[src/rtl/mem_access_ctrl.sv]
// mem_access_ctrl: MEM-stage data-memory FSM (IDLE/BUSY/DONE) with pipeline stall and MEM/WB register.
// Define MEM_TIMEOUT_EN to bound BUSY to TIMEOUT_CYCLES and raise a sticky err_o.
module mem_access_ctrl #(
    parameter int DATA_WIDTH     = 32,
    parameter int TIMEOUT_CYCLES = 16
) (
    input  logic                  clk,
    input  logic                  rst_n,
    input  logic                  mem_r_i,
    input  logic                  w_mem_ena_i,
    input  logic [DATA_WIDTH-1:0] alu_res_i,
    input  logic [DATA_WIDTH-1:0] rt_data_i,
    input  logic [4:0]            rd_i,
    input  logic                  w_reg_ena_i,
    input  logic                  wb_sel_i,
    output logic                  stall_o,
    output logic                  dm_req_o,
    output logic                  dm_we_o,
    output logic [DATA_WIDTH-1:0] dm_addr_o,
    output logic [DATA_WIDTH-1:0] dm_wdata_o,
    input  logic                  dm_ack_i,
    input  logic [DATA_WIDTH-1:0] dm_rdata_i,
    output logic                  wb_valid_o,
    output logic                  wb_w_reg_ena_o,
    output logic [DATA_WIDTH-1:0] wb_data_o,
    output logic [4:0]            wb_rd_o,
    output logic                  err_o
);
    typedef enum logic [1:0] {IDLE, BUSY, DONE} state_t;
    state_t                state_q;
    logic                  access, to_hit, to_q;
    logic                  dm_req_q, dm_we_q, wb_valid_q, wb_wen_q;
    logic [DATA_WIDTH-1:0] dm_addr_q, dm_wdata_q, rdata_q, wb_data_q, wb_data_d;
    logic [4:0]            wb_rd_q;

    assign access    = mem_r_i | w_mem_ena_i;
    assign stall_o   = (state_q == IDLE && access) || state_q == BUSY;
    assign wb_data_d = to_q ? '0 : wb_sel_i ? rdata_q : alu_res_i;

    always_ff @(posedge clk or negedge rst_n) begin
        if (!rst_n) begin
            state_q    <= IDLE;
            dm_req_q   <= 1'b0;
            dm_we_q    <= 1'b0;
            dm_addr_q  <= '0;
            dm_wdata_q <= '0;
            rdata_q    <= '0;
            wb_valid_q <= 1'b0;
            wb_wen_q   <= 1'b0;
            wb_data_q  <= '0;
            wb_rd_q    <= '0;
        end else begin
            case (state_q)
                IDLE: if (access) begin
                    state_q    <= BUSY;
                    dm_req_q   <= 1'b1;
                    dm_we_q    <= w_mem_ena_i & ~mem_r_i;
                    dm_addr_q  <= alu_res_i;
                    dm_wdata_q <= rt_data_i;
                end
                BUSY: if (dm_ack_i || to_hit) begin
                    // a timed-out access leaves rdata_q untouched; to_q zeroes the write-back instead
                    if (dm_ack_i) rdata_q <= dm_rdata_i;
                    state_q  <= DONE;
                    dm_req_q <= 1'b0;
                    dm_we_q  <= 1'b0;
                end
                default: state_q <= IDLE;
            endcase
            wb_valid_q <= !stall_o;
            wb_wen_q   <= !stall_o && w_reg_ena_i && !to_q;
            if (!stall_o) begin
                wb_data_q <= wb_data_d;
                wb_rd_q   <= rd_i;
            end
        end
    end

`ifdef MEM_TIMEOUT_EN
    localparam int CW = $clog2(TIMEOUT_CYCLES + 1);
    logic [CW-1:0] cnt_q;
    logic          err_q;

    assign to_hit = state_q == BUSY && !dm_ack_i && cnt_q == CW'(TIMEOUT_CYCLES - 1);
    assign err_o  = err_q;

    always_ff @(posedge clk or negedge rst_n) begin
        if (!rst_n) begin
            cnt_q <= '0;
            err_q <= 1'b0;
            to_q  <= 1'b0;
        end else begin
            cnt_q <= (state_q == BUSY && !dm_ack_i && !to_hit) ? cnt_q + CW'(1) : '0;
            err_q <= err_q | to_hit;
            to_q  <= to_hit;
        end
    end
`else
    assign to_hit = 1'b0;
    assign to_q   = 1'b0;
    assign err_o  = 1'b0;
`endif

    assign dm_req_o       = dm_req_q;
    assign dm_we_o        = dm_we_q;
    assign dm_addr_o      = dm_addr_q;
    assign dm_wdata_o     = dm_wdata_q;
    assign wb_valid_o     = wb_valid_q;
    assign wb_w_reg_ena_o = wb_wen_q;
    assign wb_data_o      = wb_data_q;
    assign wb_rd_o        = wb_rd_q;
endmodule

[config.mk]
export PLATFORM = asap7
export DESIGN_NAME = mem_access_ctrl
export DESIGN_NICKNAME = d
export VERILOG_FILES = /design/src/rtl/mem_access_ctrl.sv
export SDC_FILE = /design/constraint.sdc
export NUM_CORES = 1
export LEC_CHECK = 0
export ABC_AREA = 1
export BUFFER_PORTS_ARGS = -buffer_cell BUFx4_ASAP7_75t_R
export CORE_MARGIN = 2.5
export CORE_UTILIZATION = 47
export CORNER = BC
export DETAILED_ROUTE_END_ITERATION = 7
export PLACE_DENSITY = 0.73
export SETUP_SLACK_MARGIN = 15.0
export SLEW_MARGIN = 20
export SYNTH_ARGS = -nofsm -noshare
export SYNTH_HDL_FRONTEND = slang
export SYNTH_SLANG_ARGS = --single-unit
[constraint.sdc]
# times in ps, capacitances in fF
create_clock -name clk -period 180 [get_ports clk]
set_input_delay 18 -clock clk [delete_from_list [all_inputs] [get_ports clk]]
set_output_delay 18 -clock clk [all_outputs]
set_load 5 [all_outputs]
---- Yosys cells after proc, flatten, opt, wreduce, memory -nomap -nowiden ----
Index checks and enable logic that the tools add are counted.
word-level totals
  bits in registers ....................... 139
  latch bits .............................. 0
  RAM bits ................................ 0
  bits in read-only memories .............. 0
  input port bits ......................... 108
  output and inout bits ................... 107
  memories kept ........................... 0
cells by class
  add/subtract/negate cells ............... 0
  multipliers ............................. 0
  div/mod/pow operators ................... 0
  $lt $le $gt $ge ......................... 0
  eq/ne operators ......................... 3
  shift operators ......................... 0
  multiplexer cells ....................... 9
  bitwise operators ....................... 3
  reduce and logical (&&, ||, !) cells .... 10
operators by type and width
  cell                number
  $mux 32             1
  $reduce_and 2->1    3
  $mux 2              2
  $ne 2x2->1 const B  2
  $pmux 1 s2          2
  $pmux 2 s2          1
  $mux 1              3
  $reduce_and 3->1    1
  $eq 2x1->1 const B  1
  $logic_and 1x1->1   2
  $logic_not 2->1     1
  $reduce_bool 2->1   1
  $and 1x1->1         1
  $logic_not 1->1     1
  $logic_or 1x1->1    1
  $not 1->1           1
  $or 1x1->1          1

---- Longest topological paths before layout ----
Gate-level depths: netlist of the first run.
  depth in word-level cells ............... 5
  mapped depth ............................ 7
  depth with buffers taken out ............ 5

---- Least setup slack after synthesis of the first run ----
No wires, ideal clock.
  kind .................................... reg2reg
  from .................................... register state_q[1]
  to ...................................... register rdata_q[25]
  library setup time ...................... 15.1 ps
  arrival time ............................ 147.2 ps
  path slack .............................. 17.7 ps
  stages on the path, launching flop included .. 8
  buffers on the path ..................... 2
  period minus slack after synthesis ...... 162.3 ps
  cells stage by stage .................... DFFASRHQNx1 INVx2 NOR2x2 NAND2x1 BUFx3 BUFx6f NAND2x1 OAI21x1
between the ends
  longest elaborated chain between the ends .. 2
ends and longest elaborated chain
  element                     RTL line  RTL
  start, declared             30        state_t state_q;
  start signal, assigned      42        state_q <= IDLE;
  start signal, assigned      55        state_q <= BUSY;
  start signal, assigned      64        state_q <= DONE;
  $eq 2x1->1                  53        case (state_q)
  $reduce_and 2->1 (no line)  n/a
  end signal, assigned        63        if (dm_ack_i) rdata_q <= dm_rdata_i;
  end, declared               33        logic [DATA_WIDTH-1:0] dm_addr_q, dm_wdata_q, rdata_q, wb_data_q, wb_data_d;
No other way between the ends.
A chain may end at the register's enable or synchronous reset.

---- Worst setup path in the final report of the first run ----
  from .................................... register state_q[0]
  to ...................................... register dm_wdata_q[24], in the netlist dm_wdata_o[24]
between the ends
  longest elaborated chain between the ends .. 2
ends and longest elaborated chain
  element                     RTL line  RTL
  $logic_not 2->1             53
  $reduce_and 2->1 (no line)  n/a
  end signal, assigned        59        dm_wdata_q <= rt_data_i;
  end, declared               33
No other way between the ends.

==> impl_metrics.ini, run 1 <==
[cells_and_area]
final_util_pct = 80.91
areaGrowthSynthToFinish_pct = 68.56
fillers = 949
antenna_cells = 0
layout.cells.non_filler = 1622
area.sequential_um2 = 52.69
final_layout_size_suffix_gt1_share_pct = 50.26
nNetsFinal = 1607
multi_input_area_um2 = 46.77
final_cell_area_um2 = 180.4

[yosys]
ys_warn_count = 1
ys_ff_latch = 139
synth_top_area_cell = DFFASRHQNx1
synth_cell_types = 19
synthFlopType = DFFASRHQNx1
async_flop_share_pct = 100.0
avgSynthCellArea_um2 = 0.1382
synth_top_area_share_pct = 49.24
synth.area.top_cells = DFFASRHQNx1 49%, NOR2x1 11%, OAI21x1 11%, NAND2x1 8.0%, INVx1 7.1%
synth_area_um2 = 107.0
synthTopCellsByCount = 174 x INVx1, 139 x DFFASRHQNx1, 139 x NOR2x1, 98 x NAND2x1, 97 x OAI21x1
yosysMostFrequentCell = INVx1
syn_inst = 774
synth_seq_area_share_pct = 49.24

[run_status]
violations = setup timing
outcome = finished, violations left

[worst_setup_path]
reg2reg_from = state_q[0]
worstPathArrival_ps = 238
end_kind = flop
required_ps = 235
r2r_setup_slack_ps = -3
r2r_cells = 8
start_kind = flop
reg2reg_to = dm_wdata_o[24]
worst-path-max-fanout = 8
startpoint = state_q[0]
cp-endpoint = dm_wdata_o[24]
worst-setup-path-type = reg2reg

[global_routing]
grt_pass1_vias = 8127
m4_usage_pct = 3.789
grt_pass1_wl_um = 4237
busiest_layer = M3
m3_usage_pct = 16.61
globalRouteTotalUtil_pct = 8.188
use_m2_pct = 16.27
grt_max_degree = 36
gr-total-overflow = 0

[cts]
cts_tree = built
clk_latency_ps = 64
clock_path_buffers = 2
htreeDepth = 4
numClockSinks = 139
cts_root_buf = BUFx4
numCtsBuffers = 17
path_clk_slew_ps = 13

[pwr]
power.total_w = 0.008547
peakVddDrop_uv = 18280
power.leakage_nw = 97.89
p_per_area_nw_per_um2 = 47390

[detailed_routing]
vias = 9377
routed_via_density = 5.781
routedWlPerCell_um = 2.019
drt-total-wl_um = 3275
drt_pass1_iterations = 4
drt_iter0_markers = 158
drc = 0
antenna_left = 0

[placement]
dp_hpwl_um = 1959
dpl_cell_area_um2 = 137.3
dp.cells = 1219
io_buffers = 213
gp_congestion = 0.5406

[die]
fp.dieH_um = 20.09
start_util_pct = 48.00
core_area_um2 = 222.9
ioPinCount = 215
num_rows = 55
die_w_um = 20.09
die-area_um2 = 403.5

[sta]
fmax_mhz = 5466
slew_headroom_pct = 69.23
fin_crit_sh_pct = 101.6
rsz0062_at_grt = yes
fin_ws_ps = -2.947
fin_worst_skew_ps = 5.780
layout_min_cycle_time_ps = 182.9
worstMarginPinSlew_ps = 98.46
slew_violations = 0
hold_viol = 0
setup_viol = 1

[job]
maxCapViolCount = 0

[hold_path]
worstHoldPathType = in2async
==> through the flow <==
stage	TNS, ps	setup WS (ps)	hold slack, ps
2_1_floorplan	0	17.66	1.097
3_3_place_gp	0	12.55	31.88
4_1_cts	0	1.099	-4.118
6_report	-2.947	-2.947	0.7378
5_1_grt	-29.12	-6.774	1.175
3_5_place_dp	0	8.842	32.13
==> report_power, final <==
group	switching, W	leakage [nW]	internal [W]
clock	0.000518	4.73	0.000693
combinational	0.00273	76.9	0.00226
sequential	0.000334	16.2	0.00200
total	0.00359	97.9	0.00496
==> layout by cell type, fill, tap and decap left out <==
cell	instances
AND2x2	33
NOR2x2	2
TIEHIx1	139
NOR2x1	139
INVx4	1
BUFx3	37
INVx3	4
BUFx4	210
TIELOx1	1
OAI21x1	97
BUFx6f	24
AOI211x1	37
INVx2	1
NAND2x1	22
AO21x1	2
DFFASRHQNx1	139
INVx1	173
BUFx12	2
BUFx8	2
AOI21x1	2
AND3x1	1
NAND2x2	77
INVx5	5
BUFx12f	27
BUFx2	313
BUFx10	16
CKINVDCx5p33	1
BUFx4f	5
==> state kept, by name (all words and copies together) (netlist names) <==
signal	flops
dm_we_o	1
wb_w_reg_ena_o	1
dm_wdata_o	32
rdata_q	32
wb_valid_o	1
dm_req_o	1
wb_data_o	32
wb_rd_o	5
state_q	2
dm_addr_o	32
==> worst min path at each step <==
| stage | from | to | slack (ps) | cells past startpoint |
|---|---|---|---|---|
| final | rst_n | rdata_q[13] | 0.7 | 4 |
| after global placement | rst_n | wb_data_o[7] | 32 | 1 |
| after floorplan | rst_n | dm_addr_o[0] | 1 | 0 |
| after detailed placement | rst_n | wb_data_o[10] | 32 | 1 |
| after CTS | rt_data_i[18] | dm_wdata_o[18] | -4 | 5 |
| after global routing | rst_n | rdata_q[13] | 1 | 4 |
==> cell families (layout without fill, tap and decap cells) <==
group,Yosys count,after routing,share of synthesized area (%)
simple gates,274,274,22.56
flops,139,139,49.24
buf+inv,221,821,11.11
compound gates,138,138,17.01
other cells,2,140,0.08176
==> layer usage <==
layer,up-vias,routed length [µm]
M7,-,0
M6,0,0
M5,4,194
M4,146,376
M3,628,1712
M2,5003,991
M1,3596,-
==> area by class of cell <==
class	instances	share of cell area (%)
Timing Repair Buffer	614	32.42
Sequential cell	139	29.21
Multi-Input combinational cell	412	25.93
Inverter	175	4.268
Tie cell	140	3.395
Clock buffer	22	2.360
Tap cell	110	1.778
Clock inverter	10	0.6305
==> what timing repair did <==
item                                   4_1_cts  5_1_grt
endpoints found under the hold margin      164       61
hold buffers                               252       60
cloned                                       0       20
resized for setup                            8      167
pin swaps                                    0       41
setup endpoints to repair                   81      134
setup buffers                                4       35
==> worst max-delay path, cell delays in order, from the launching register on <==
cell and delay [ps]:
DFFASRHQNx1 46, BUFx3 22, NAND2x2 10, NOR2x2 16, BUFx3 19, BUFx6f 15, BUFx12f 17, NAND2x2 13
OAI21x1 9
Power figures use the tool's default switching activity.
==> run 2, diff against run 1 <==
--- a/config.mk
+++ b/config.mk
@@ -6,12 +6,11 @@
 export NUM_CORES = 1
 export LEC_CHECK = 0
 export ABC_AREA = 1
-export BUFFER_PORTS_ARGS = -buffer_cell BUFx4_ASAP7_75t_R
-export CORE_MARGIN = 2.5
+export CORE_MARGIN = 1
 export CORE_UTILIZATION = 47
 export CORNER = BC
 export DETAILED_ROUTE_END_ITERATION = 7
-export PLACE_DENSITY = 0.73
+export DONT_BUFFER_PORTS = 1
 export SETUP_SLACK_MARGIN = 15.0
 export SLEW_MARGIN = 20
 export SYNTH_ARGS = -nofsm -noshare
==> constraint.sdc (replaced) <==
# times in ps, capacitances in fF
create_clock -name clk -period 180 [get_ports clk]
set_input_delay 54 -clock clk [delete_from_list [all_inputs] [get_ports clk]]
set_output_delay 54 -clock clk [all_outputs]
set_load 5 [all_outputs]
==> impl_metrics.ini, run 2 (synthesis gave the netlist of run 1 again) <==
[die]
ioPinCount = 215
core_area_um2 = 222.9
start_util_pct = 48.00
die_w_um = 17.09
fp.dieH_um = 17.09
num_rows = 55
die-area_um2 = 292.0

[cts]
numCtsBuffers = 17
numClockSinks = 139
path_clk_slew_ps = 14
cts_tree = built
clock_path_buffers = 2
htreeDepth = 4
cts_root_buf = BUFx4
clk_latency_ps = 63

[sta]
worstMarginPinSlew_ps = 249.7
hold_viol = 0
fin_crit_sh_pct = 114.7
slew_headroom_pct = 21.98
fin_ws_ps = -26.50
setup_viol = 86
fmax_mhz = 4843
slew_violations = 0
rsz0062_at_grt = yes
layout_min_cycle_time_ps = 206.5
fin_worst_skew_ps = 4.115

[detailed_routing]
routed_via_density = 5.979
antenna_left = 0
drc = 0
drt_pass1_iterations = 3
drt-total-wl_um = 2444
vias = 7546
drt_iter0_markers = 47
routedWlPerCell_um = 1.937

[cells_and_area]
antenna_cells = 0
final_layout_size_suffix_gt1_share_pct = 42.53
final_cell_mix = 139 x NOR2x1, 139 x DFFASRHQNx1, 139 x TIEHIx1
nNetsFinal = 1247
layout.cells.non_filler = 1262
final_cell_area_um2 = 149.6
areaGrowthSynthToFinish_pct = 39.80
fillers = 1123

[worst_setup_path]
crit_family = flip-flops
end_kind = output port
crit_buf_inv = 2
critPathMaxStageDelay_ps = 46
start_kind = flop
required_ps = 126
worst-setup-path-type = reg2out
worst-path-max-fanout = 7
crit_chain = INVx2 -> AOI21x1 -> BUFx6f
slowest_stage = DFFASRHQNx1
worstPathArrival_ps = 153

[global_routing]
globalRouteTotalUtil_pct = 9.436
grt_max_degree = 140
grt_pass1_vias = 7223
grt_pass1_wl_um = 3494
gr-total-overflow = 0

[pwr]
p_per_area_nw_per_um2 = 52350
peakVddDrop_uv = 14420
power.leakage_nw = 78.01

[job]
maxCapViolCount = 0

[placement]
dp_hpwl_um = 1514
gp_congestion = 0.5353
io_buffers = 0
dpl_cell_area_um2 = 115.2
dp.cells = 1000

[run_status]
outcome = finished, violations left
violations = setup timing

[hold_path]
worstHoldPathType = in2reg
[run 2: cell types whose count changed in the layout (fill, tap and decap cells not counted), sizes merged]
cell / previous run / this run
INV: 184 / 185
BUF: 636 / 273
CKINVDC: 1 / 3
[run 2: final timing paths]
path / cells past startpoint / start / slack (ps) / end
min in group asynchronous: 2 / rst_n / 7 / rdata_q[26]
hold / removal: 3 / dm_rdata_i[24] / 2 / rdata_q[24]
max in group asynchronous: 2 / rst_n / 87 / dm_wdata_o[6]
hold reg to reg: 1 / dm_wdata_o[21] / 41 / dm_wdata_o[21]
setup / recovery: 3 / state_q[1] / -26 / stall_o
setup reg to reg: 9 / state_q[0] / -8 / dm_wdata_o[23]
[run 2: routing by layer]
metal / vias up / routed length, µm / global-route usage (%)
M7: - / 0 / 0
M6: 0 / 0 / 0
M5: 0 / 121 / 2.982
M4: 140 / 260 / 4.148
M3: 453 / 1244 / 19.69
M2: 4077 / 817 / 19.45
M1: 2876 / - / -
[run 2: where the power goes]
group	switching, W	total (W)	leakage (nW)	internal, W
combinational	0.00255	0.00427	57.3	0.00172
clock	0.000541	0.00117	4.52	0.000626
sequential	0.000392	0.00240	16.2	0.00201
total	0.00348	0.00783	78.0	0.00435
[run 2: through the flow]
stage                     setup slack [ps]  setup TNS [ps]  util, %  hold WS (ps)  total power [W]
after global routing                -32.78          -977.3    67.10       -0.2696         0.008082
after CTS                           -29.21          -85.73    61.37        0.3114         0.007098
after detailed placement             9.685               0    51.69         38.02         0.005290
final                               -26.50          -295.0    67.10         1.765         0.007831
after floorplan                      17.34               0        -         36.90         0.005028
after global placement               11.27               0    51.69         37.75         0.005249
[run 2: cell type report]
type / count / area (µm²) / area share, %
Multi-Input combinational cell: 412 / 45.90 / 30.68
Clock inverter: 13 / 1.910 / 1.277
Tie cell: 140 / 6.124 / 4.094
Sequential cell: 139 / 52.69 / 35.22
Tap cell: 110 / 3.208 / 2.144
Timing Repair Buffer: 254 / 26.81 / 17.92
Clock buffer: 19 / 3.718 / 2.485
Inverter: 175 / 9.229 / 6.170
[run 2: timing repair]
| item | 4_1_cts | 5_1_grt |
|---|---|---|
| endpoints found under the hold margin | 241 | 20 |
| pin swaps | 9 | 21 |
| gates cloned | 1 | 18 |
| setup buffers | 60 | 23 |
| hold buffers | 108 | 20 |
| endpoints found under the setup margin | 185 | 187 |
[run 2: worst register-to-register path: cells and delay by family, from the launching register on]
kind | cells | stage delay, ps
compound gates | 1 | 9
buf+inv | 5 | 94
flops | 1 | 46
simple gates | 3 | 34
==> run 3, diff against run 2 <==
--- a/config.mk
+++ b/config.mk
@@ -7,10 +7,11 @@
 export LEC_CHECK = 0
 export ABC_AREA = 1
 export CORE_MARGIN = 1
-export CORE_UTILIZATION = 47
+export CORE_UTILIZATION = 55
 export CORNER = BC
 export DETAILED_ROUTE_END_ITERATION = 7
 export DONT_BUFFER_PORTS = 1
+export PLACE_DENSITY = 0.73
 export SETUP_SLACK_MARGIN = 15.0
 export SLEW_MARGIN = 20
 export SYNTH_ARGS = -nofsm -noshare
==> impl_metrics.ini, run 3 (synthesis gave the netlist of run 1 again) <==
[worst_setup_path]
end_kind = output port
worst-setup-path-type = reg2out
worstPathArrival_ps = 162
start_kind = flop
required_ps = 126
worst-path-max-fanout = 5

[detailed_routing]
routedWlPerCell_um = 1.998
maxUsedRoutingLayer = M5
drt_pass1_iterations = 4
drt_iter0_markers = 94
drt-total-wl_um = 2503
antenna_left = 0
dr_wl_m3_um = 1344
wl_m4_um = 281
drc = 0
routed_via_density = 6.114
vias = 7661
wl_m2_um = 730

[sta]
fin_ws_ps = -35.82
rsz0062_at_grt = yes
hold_viol = 0
fin_worst_skew_ps = 4.021
slew_headroom_pct = 34.39
fin_hold_ws_ps = 2.321
layout_min_cycle_time_ps = 215.8
fin_crit_sh_pct = 119.9
slew_violations = 0
fmax_mhz = 4634
worstMarginPinSlew_ps = 209.9
tns_ps = -773.5
setup_viol = 56

[cts]
htreeDepth = 4
clk_latency_ps = 62
clock_path_buffers = 2
path_clk_slew_ps = 13
cts_tree = built
cts_root_buf = BUFx4
numClockSinks = 139
numCtsBuffers = 17

[pwr]
p_comb_share_pct = 55.3
p_switching_w = 0.003551
peakVddDrop_uv = 16730
clkPwrFrac_pct = 15.7
p_sw_share_pct = 42.91
power.total_w = 0.008276
p_per_area_nw_per_um2 = 54630
p_int_w = 0.004724
pwr-share-seq_pct = 29.0
power.leakage_nw = 81.21

[placement]
dp_hpwl_um = 1485
gp_congestion = 0.5622
dp.cells = 992
io_buffers = 0

[cells_and_area]
areaGrowthSynthToFinish_pct = 41.57
final_cell_mix = 139 x NOR2x1, 139 x DFFASRHQNx1, 139 x TIEHIx1
antenna_cells = 0
nNetsFinal = 1246
layout.cells.non_filler = 1253
final_layout_size_suffix_gt1_share_pct = 44.31

[die]
start_util_pct = 55.99
fp.dieH_um = 15.95
ioPinCount = 215
die-area_um2 = 254.3
core_area_um2 = 191.1
die_w_um = 15.95
num_rows = 51

[run_status]
outcome = finished, violations left
violations = setup timing

[global_routing]
grt_max_degree = 140
grt_pass1_vias = 7357
gr-total-overflow = 0
globalRouteTotalUtil_pct = 11.09
grt_pass1_wl_um = 3537

[hold_path]
worstHoldPathType = in2reg

[job]
maxCapViolCount = 0
==> run 3: cell types whose count changed in the layout (fill, tap and decap cells not counted), moves of 3 or more <==
cell,change
BUFx6f,+10
BUFx12f,+5
BUFx12,+5
NAND2x1,-20
NAND2x2,+20
INVx5,-3
BUFx2,-18
BUFx3,+7
==> run 3: repair_timing <==
action / 4_1_cts / 5_1_grt
endpoints found under the hold margin: 241 / 6
setup buffers: 69 / 33
hold buffers: 103 / 6
setup endpoints to repair: 143 / 220
cloned: 6 / 12
pin swaps: 20 / 53
==> run 3: area by class of cell <==
| type | count | area, µm² |
|---|---|---|
| multi-input combinational | 412 | 47.06 |
| sequential | 139 | 52.69 |
| tie | 140 | 6.124 |
| timing repair buffer | 253 | 27.73 |
| tap | 102 | 2.974 |
| inverter | 175 | 9.229 |
| clock inverter | 6 | 0.5395 |
| clock buffer | 26 | 5.132 |
| fill | 754 | 39.61 |
==> run 3: worst paths after layout <==
check                               start              to  slack [ps]  cells past startpoint
min reg2reg                dm_wdata_o[24]  dm_wdata_o[24]          41                      1
max                            state_q[0]         stall_o         -36                      3
max in group asynchronous           rst_n  dm_wdata_o[24]         110                      1
min                        dm_rdata_i[16]     rdata_q[16]           2                      3
max reg2reg                    state_q[0]      rdata_q[4]         -22                     11
min in group asynchronous           rst_n     rdata_q[27]           3                      1
==> run 3: per-layer routing <==
layer | vias up | global-route usage, %
M3 | 540 | 24.05
M7 | - | 0
M4 | 146 | 4.718
M2 | 4101 | 21.48
M6 | 0 | 0
M5 | 0 | 3.981
M1 | 2874 | -
==> run 3: metrics by stage <==
step	setup slack, ps	instance area (µm²)	util, %
5_1_grt	-41.97	151.5	79.27
2_1_floorplan	17.34	113.1	-
3_3_place_gp	13.61	114.7	60.03
3_5_place_dp	11.52	114.7	60.03
6_report	-35.82	151.5	79.27
4_1_cts	-36.32	139.4	72.95
==> run 3: power groups by stage <==
| stage | sequential [W] | combinational, W | clock [W] |
|---|---|---|---|
| finish | 0.00240 | 0.00458 | 0.00130 |
| global route | 0.00243 | 0.00475 | 0.00134 |
| global placement | 0.00237 | 0.00284 | 0 |
| detailed placement | 0.00238 | 0.00288 | 0 |
| CTS | 0.00240 | 0.00377 | 0.00130 |
| floorplan | 0.00233 | 0.00270 | 0 |
==> run 3: worst max-delay path, stage by stage, from the launching register on <==
cell         delay (ps)
DFFASRHQNx1          46
BUFx6f               17
AOI21x1              13
BUFx6f               20
